<file path="config.mk">
export PLATFORM = ihp-sg13g2
export DESIGN_NAME = register_file
export DESIGN_NICKNAME = d
export VERILOG_FILES = /design/src/rtl/register_file_pkg.sv /design/src/rtl/register_file_word.sv /design/src/rtl/register_file.sv
export SDC_FILE = /design/constraint.sdc
export NUM_CORES = 1
export LEC_CHECK = 0
export BUFFER_PORTS_ARGS = -buffer_cell sg13g2_buf_2
export CAP_MARGIN = 20
export CORE_UTILIZATION = 60
export DETAILED_ROUTE_END_ITERATION = 6
export PLACE_DENSITY = 0.89
export SLEW_MARGIN = 25
export SYNTH_ARGS = -nofsm -noshare
export SYNTH_HDL_FRONTEND = slang
export SYNTH_HIERARCHICAL = 1
export SYNTH_SLANG_ARGS = --single-unit
</file>
<file path="constraint.sdc">
create_clock -name clock -period 1.1 [get_ports clock]
set_input_delay 0.165 -clock clock [delete_from_list [all_inputs] [get_ports clock]]
set_output_delay 0.165 -clock clock [all_outputs]
set_load 0.05 [all_outputs]
</file>
<file path="src/rtl/register_file_pkg.sv">
// Shared constants and types for the register_file block.
// Holds the default geometry used as parameter defaults by the top level.
package register_file_pkg;

    // Default geometry: 8 words of 8 bits, addressed by 3 bits.
    localparam int DEFAULT_DATA_WIDTH = 8;
    localparam int DEFAULT_ADDR_WIDTH = 3;
    localparam int DEFAULT_NUM_REGS   = 8;

    // One stored word at the default width.
    typedef logic [DEFAULT_DATA_WIDTH-1:0] word_t;

    // True when num_regs fits the address space: 1 <= num_regs <= 2**addr_width.
    function automatic bit num_regs_valid(input int num_regs, input int addr_width);
        return (num_regs >= 1) && (num_regs <= (1 << addr_width));
    endfunction

endpackage : register_file_pkg

</file>
<file path="src/rtl/register_file_word.sv">
// register_file_word: one DATA_WIDTH-bit storage word with write enable.
// Cleared asynchronously while reset_n is low; loads i_data on a rising
// clock edge when i_enable is high.
module register_file_word
    import register_file_pkg::*;
#(
    parameter int DATA_WIDTH = DEFAULT_DATA_WIDTH
)(
    input  logic                  clock,
    input  logic                  reset_n,
    input  logic                  i_enable,
    input  logic [DATA_WIDTH-1:0] i_data,
    output logic [DATA_WIDTH-1:0] o_data
);

    logic [DATA_WIDTH-1:0] r_data;

    // Storage word: async clear, enabled load on the rising edge.
    always_ff @(posedge clock or negedge reset_n) begin
        // NOTE: non-blocking assignments keep every flop sampling pre-edge values.
        if (!reset_n) begin
            r_data <= '0;
        end else if (i_enable) begin
            r_data <= i_data;
        end
    end

    assign o_data = r_data;

endmodule : register_file_word

</file>
<file path="src/rtl/register_file.sv">
// register_file: NUM_REGS words of DATA_WIDTH bits, one synchronous write
// port and one combinational read port sharing a single address.
// Addresses at or above NUM_REGS are unimplemented: writes there are dropped
// and reads return 0.
//
// Optional feature: define REGISTER_FILE_DBG_PORT_EN to add an independent
// combinational debug read port (dbg_address / dbg_out) with the same
// read rules as out.
module register_file
    import register_file_pkg::*;
#(
    parameter int DATA_WIDTH = DEFAULT_DATA_WIDTH,
    parameter int ADDR_WIDTH = DEFAULT_ADDR_WIDTH,
    parameter int NUM_REGS   = DEFAULT_NUM_REGS   // must satisfy 1 <= NUM_REGS <= 2**ADDR_WIDTH
)(
    input  logic                  clock,
    input  logic                  reset_n,
    input  logic [ADDR_WIDTH-1:0] address,
    input  logic                  write,
    input  logic [DATA_WIDTH-1:0] in,
`ifdef REGISTER_FILE_DBG_PORT_EN
    input  logic [ADDR_WIDTH-1:0] dbg_address,
    output logic [DATA_WIDTH-1:0] dbg_out,
`endif
    output logic [DATA_WIDTH-1:0] out
);

    // Configuration sanity flag, evaluated at elaboration.
    localparam bit CFG_OK = num_regs_valid(NUM_REGS, ADDR_WIDTH);

    logic [NUM_REGS-1:0]   w_write_en;
    logic [DATA_WIDTH-1:0] w_words [NUM_REGS];

    // One-hot write-enable decoder; unimplemented addresses select no word.
    always_comb begin
        // NOTE: default first so no path leaves a bit unassigned (no latch).
        w_write_en = '0;
        for (int i = 0; i < NUM_REGS; i++) begin
            if (write && CFG_OK && (int'(address) == i)) begin
                w_write_en[i] = 1'b1;
            end
        end
    end

    // Storage array: one register_file_word per implemented address.
    for (genvar g = 0; g < NUM_REGS; g++) begin : g_word
        register_file_word #(
            .DATA_WIDTH (DATA_WIDTH)
        ) u_word (
            .clock    (clock),
            .reset_n  (reset_n),
            .i_enable (w_write_en[g]),
            .i_data   (in),
            .o_data   (w_words[g])
        );
    end

    // Main read mux: word at address, 0 for unimplemented addresses.
    // Reset already clears every word, so out reads 0 while reset is held.
    always_comb begin
        out = '0;
        for (int i = 0; i < NUM_REGS; i++) begin
            if (int'(address) == i) begin
                out = w_words[i];
            end
        end
    end

`ifdef REGISTER_FILE_DBG_PORT_EN
    // Debug read mux: independent address, same read rules as out.
    always_comb begin
        dbg_out = '0;
        for (int i = 0; i < NUM_REGS; i++) begin
            if (int'(dbg_address) == i) begin
                dbg_out = w_words[i];
            end
        end
    end
`endif

endmodule : register_file

</file>
==> results of run 1 <==
-- layout by cell type (no fill, tap or decap), drive strengths merged, types with 4 or more instances in the layout --
master	Yosys	layout
a21oi	4	4
a22oi	13	13
buf	16	92
dfrbpq	64	64
mux2	78	78
nand2	11	11
nand2b	11	11
nand4	4	4
nor2	9	9
nor2b	7	7
-- power by group --
part | switching (mW) | internal (mW)
Clock | 0.611 | 1.09
Sequential | 0.185 | 3.79
Combinational | 0.398 | 0.524
-- final cells by class --
cell class / count / area (um^2) / share of cell area, %
clock buffers: 17 / 392 / 6.02
inverters: 1 / 5.44 / 0.0836
flip-flops and latches: 64 / 3160 / 48.5
multi-input cells: 151 / 2180 / 33.4
repair buffers: 75 / 780 / 12.0
-- through the flow --
stage          cells  hold WS (ns)  util, %  setup TNS, ns  area, um^2
6_report         308        0.0883     70.0         -0.303        6510
3_5_place_dp     283         0.309     64.2          -1.33        5970
3_3_place_gp     283         0.308     64.2         -0.494        5970
2_1_floorplan    232         0.262        -        -0.0114        5910
4_1_cts          302        0.0814     69.2         -0.306        6430
5_1_grt          308        0.0657     70.0         -0.842        6510
-- what timing repair did --
action                                  4_1_cts  5_1_grt
setup buffers                                 2        6
resized for setup                            14       12
endpoints found under the setup margin        8        8
pin swaps                                     3       10
-- cell families (layout without fill, tap and decap cells) --
kind of cell	after synthesis	after routing
flops	64	64
mux	80	80
simple gates	50	50
compound gates	21	21
buf+inv	17	93
-- worst max path at each step --
stage | end | cells past startpoint
final | out[1] | 5
after global routing | out[2] | 5
after CTS | out[1] | 5
after detailed placement | g_word[1].u_word/o_data[5]$_DFFE_PN0P_ | 7
after global placement | g_word[1].u_word/o_data[4]$_DFFE_PN0P_ | 7
after floorplan | out[5] | 5
-- routing by layer --
layer / part of all wire, % / track usage [%] / routed length (um) / vias to the layer above
Metal5: 0 / 0 / 0 / -
Metal4: 3.3 / 0.158 / 337 / 0
Metal3: 43 / 12.3 / 4280 / 72
Metal2: 54 / 21.0 / 5440 / 990
Metal1: - / - / - / 1048
==> results.json, run 1 <==
{
  "critical-path-slowest-cell": "dfrbpq_1",
  "slowest_delay_ns": 0.19,
  "drv_fanout": 1,
  "drc_errors": 0,
  "syn-cell-area_um2": 5860,
  "rrSetupSlack_ns": 0.61,
  "drtPass1Iterations": 4,
  "cts_tree": "built",
  "grt_pass1_wl_um": 15400,
  "nets": 324,
  "p_leak_nw": 232,
  "synth_nets": 246,
  "wire_per_inst_um": 32.7,
  "critPathMaxFanout": 2,
  "clock_sinks": 64,
  "worstPathArrival_ns": 1.05,
  "h-tree-depth": 4,
  "largest_reg_flops": 64,
  "max_freq_mhz": 820,
  "nFillCells": 381,
  "r2r_start": "g_word[1].u_word/o_data[5]$_DFFE_PN0P_",
  "gr-total-overflow": 0,
  "synth.top_cell.area_share_pct": 53.5,
  "hold_viol_final": 0,
  "powerDensity_nw_per_um2": 1010,
  "synth.most_common_cell": "mux2_1",
  "power_mw": 6.60,
  "grt_max_degree": 17,
  "ir_worst_vdd_mv": 6.27,
  "port_buffers": 21,
  "synth_ff_type": "dfrbpq_1",
  "viasPerCell": 6.85,
  "startpoint": "g_word[6].u_word/o_data[1]$_DFFE_PN0P_",
  "worstPathCellList": "mux2_1, a22oi_1, a21oi_1, nand2b_2, buf_8",
  "synth_simple_gate_area_share_pct": 7.37,
  "hp-class": "input pin to asynchronous set/reset pin",
  "clk_latency_ns": 0.32,
  "synth-compound-area-share_pct": 3.92,
  "ant_nets": 0,
  "layout_setup_ws_ns": -0.120,
  "crit_type": "register to output port",
  "grt_pass1_vias": 2173,
  "num_rows": 25,
  "status": "finished, violations left",
  "maxCapViolCount": 0,
  "synth_xor_area_share_pct": 0,
  "end_kind": "output port",
  "synth_comb_area_leader": "multiplexers",
  "die_area_um2": 17900,
  "post-route-period-util_pct": 111,
  "finalSetupViolations": 6,
  "rsz0062_at_grt": "true",
  "r2r_cells": 2,
  "start_util_pct": 63.0,
  "clk_pin_slew_ns": 0.03,
  "track_usage_pct": 8.08,
  "dp_hpwl_um": 7230,
  "finalCriticalPeriod_ns": 1.22,
  "io_pins": 22,
  "wl_um": 10100,
  "seq_area_frac_synth_pct": 53.5,
  "ys_warn_count": 11,
  "worst-path-buf-inv": 1,
  "synthTopCellsByArea": "dfrbpq_1, mux2_1, buf_16",
  "drt_iter0_drc": 180,
  "syn-instance-count": 232,
  "cp_top_family": "flip-flops",
  "clockBufferDepth": 2,
  "vias": 2110,
  "synth_mux_area_share_pct": 25.4,
  "layout-drive-gt1-share_pct": 26.0,
  "violations": "fanout limit, setup timing",
  "slew_violations": 0,
  "yosys-top-cells-count": "mux2_1, dfrbpq_1, a22oi_1",
  "syn2layout_area_growth_pct": 11.0,
  "taps": 0,
  "core_area_um2": 9300,
  "tightest_slew_ns": 0.245,
  "synth_top_area_cell": "dfrbpq_1",
  "ys_types": 22,
  "dp_slack_ns": -0.0941,
  "cp.required_ns": 0.94,
  "start_kind": "register",
  "diodes": 0,
  "slew_headroom_pct": 90.2,
  "avgSynthCellArea_um2": 25.3,
  "antenna_found_initial": 0,
  "place_congestion": 0.457,
  "holdBufCountCts": 0,
  "clock_skew_ns": 0,
  "chipWidth_um": 134,
  "die_height_um": 134,
  "cts-root-buf": "buf_4",
  "cts_buffers": 17,
  "rr_endpoint": "g_word[1].u_word/o_data[5]$_DFFE_PN0P_",
  "synth-seq-cells": 64
}
Power figures use the tool's default switching activity.
==> run 2, diff against run 1 <==
==> constraint.sdc (replaced) <==
create_clock -name clock -period 1.1 [get_ports clock]
set_input_delay 0.165 -clock clock [delete_from_list [all_inputs] [get_ports clock]]
set_output_delay 0.165 -clock clock [all_outputs]
set_load 0.01 [all_outputs]
==> run 2 against run 1 <==
  * The flow still finishes with violations (fanout limit, setup timing)
  * Final cell count shrank 1.3%
  * Worst setup slack improved by 0.037 ns
  * Via count is 7.5% lower
  * Die area is the same
  * Cell area shrank 2.1%
  * Non-clock buffer count down 4
  * First-iteration DRC count fell by 14%
  * Maximum frequency rose by 3.1%
  * Clock-buffer cell count unchanged
  * Critical path depth stayed put
  * Clock power about the same
  * Largest cell class unchanged
==> results.json, run 2 (synthesis gave the netlist of run 1 again) <==
{
  "port_buffers": 21,
  "wl_metal2_um": 4620,
  "clk_pin_slew_ns": 0.03,
  "clockBufferDepth": 2,
  "dp_slack_ns": -0.0203,
  "wire_per_inst_um": 29.4,
  "finalCriticalPeriod_ns": 1.18,
  "rsz0062_at_grt": "true",
  "finalSetupViolations": 2,
  "drtPass1Iterations": 4,
  "chipWidth_um": 134,
  "nets": 320,
  "tightest_slew_ns": 0.203,
  "layout.cells.non_filler": 304,
  "cts_buffers": 17,
  "taps": 0,
  "layout-drive-gt1-share_pct": 24.3,
  "io_pins": 22,
  "drt_iter0_drc": 154,
  "die_area_um2": 17900,
  "viasPerCell": 6.42,
  "start_util_pct": 63.0,
  "start_kind": "register",
  "hp-class": "input pin to register",
  "syn2layout_area_growth_pct": 8.67,
  "holdBufCountCts": 0,
  "core_area_um2": 9300,
  "crit_type": "register to output port",
  "num_rows": 25,
  "nFillCells": 410,
  "dp_hpwl_um": 6560,
  "vias": 1952,
  "ant_nets": 0,
  "maxCapViolCount": 0,
  "power_mw": 6.42,
  "post-route-period-util_pct": 108,
  "critPathMaxFanout": 2,
  "wl_um": 8950,
  "status": "finished, violations left",
  "layout_setup_ws_ns": -0.0828,
  "grt_pass1_wl_um": 14200,
  "layout_common_cells": "mux2_1, dfrbpq_1, buf_2",
  "end_kind": "output port",
  "clock_skew_ns": 0,
  "place_congestion": 0.465,
  "diodes": 0,
  "wl_metal3_um": 4180,
  "worstPathArrival_ns": 1.02,
  "clk_latency_ns": 0.33,
  "whs_ns": 0.0743,
  "ir_worst_vdd_mv": 7.37,
  "dr.max_layer_used": "Metal4",
  "dr_wl_metal4_um": 144,
  "h-tree-depth": 4,
  "violations": "fanout limit, setup timing",
  "slew_violations": 0,
  "cp.required_ns": 0.94,
  "p_leak_nw": 232,
  "powerDensity_nw_per_um2": 1010,
  "final_core_util_pct": 68.5,
  "slew_headroom_pct": 91.9,
  "track_usage_pct": 7.50,
  "drv_fanout": 1,
  "antenna_found_initial": 0,
  "drc_errors": 0,
  "grt_max_degree": 17,
  "die_height_um": 134,
  "largest_reg_flops": 64,
  "hold_viol_final": 0,
  "clock_sinks": 64,
  "gr-total-overflow": 0,
  "place_inst": 281,
  "cts-root-buf": "buf_4",
  "grt_pass1_vias": 2119,
  "layout_commonest_cell": "mux2_1",
  "max_freq_mhz": 845,
  "cts_tree": "built"
}
run 2: critical path: stages (launching register included):
cell and delay (ns):
dfrbpq_2 0.19, mux2_1 0.11, a221oi_1 0.12, a21oi_1 0.06, or2_1 0.12, buf_2 0.08
run 2: cell type report:
| class | instances | area [um^2] | share of cell area, % |
|---|---|---|---|
| timing repair buffer | 71 | 650 | 10.2 |
| clock buffer | 17 | 392 | 6.15 |
| inverter | 1 | 5.44 | 0.0854 |
| multi-input combinational | 151 | 2160 | 34.0 |
| sequential | 64 | 3160 | 49.6 |
run 2: where the power goes:
part	internal, mW	switching, mW
Clock	1.09	0.617
Sequential	3.80	0.167
Combinational	0.469	0.275
Total	5.36	1.06
run 2: final timing paths:
path,from,slack (ns),cells past startpoint,endpoint
max in group asynchronous,reset_n,0.66,3,g_word[0].u_word/o_data[6]$_DFFE_PN0P_
worst min register to register,g_word[0].u_word/o_data[6]$_DFFE_PN0P_,0.32,1,g_word[0].u_word/o_data[6]$_DFFE_PN0P_
worst min-delay path,in[4],0.07,2,g_word[4].u_word/o_data[4]$_DFFE_PN0P_
worst max-delay path,g_word[1].u_word/o_data[2]$_DFFE_PN0P_,-0.08,5,out[2]
min in group asynchronous,reset_n,0.08,1,g_word[2].u_word/o_data[1]$_DFFE_PN0P_
worst max register to register,g_word[3].u_word/o_data[0]$_DFFE_PN0P_,0.61,2,g_word[3].u_word/o_data[0]$_DFFE_PN0P_
run 2: metrics by stage:
| stage | instance area, um^2 | TNS [ns] |
|---|---|---|
| 2_1_floorplan | 5860 | 0 |
| 3_5_place_dp | 5900 | -0.0508 |
| 6_report | 6370 | -0.106 |
| 4_1_cts | 6330 | -0.131 |
| 5_1_grt | 6370 | -0.629 |
| 3_3_place_gp | 5900 | 0 |
run 2: what timing repair did:
action / in CTS / in global routing
setup buffers: 4 / 2
setup endpoints to repair: 5 / 8
hold endpoints to repair: 0 / 0
gates resized for setup: 2 / 14
pin swaps: 4 / 5
run 2: routing by layer:
metal | up-vias | track usage (%)
Metal5 | - | 0
Metal4 | 0 | 0.0788
Metal3 | 26 | 12.6
Metal2 | 889 | 17.9
Metal1 | 1037 | -
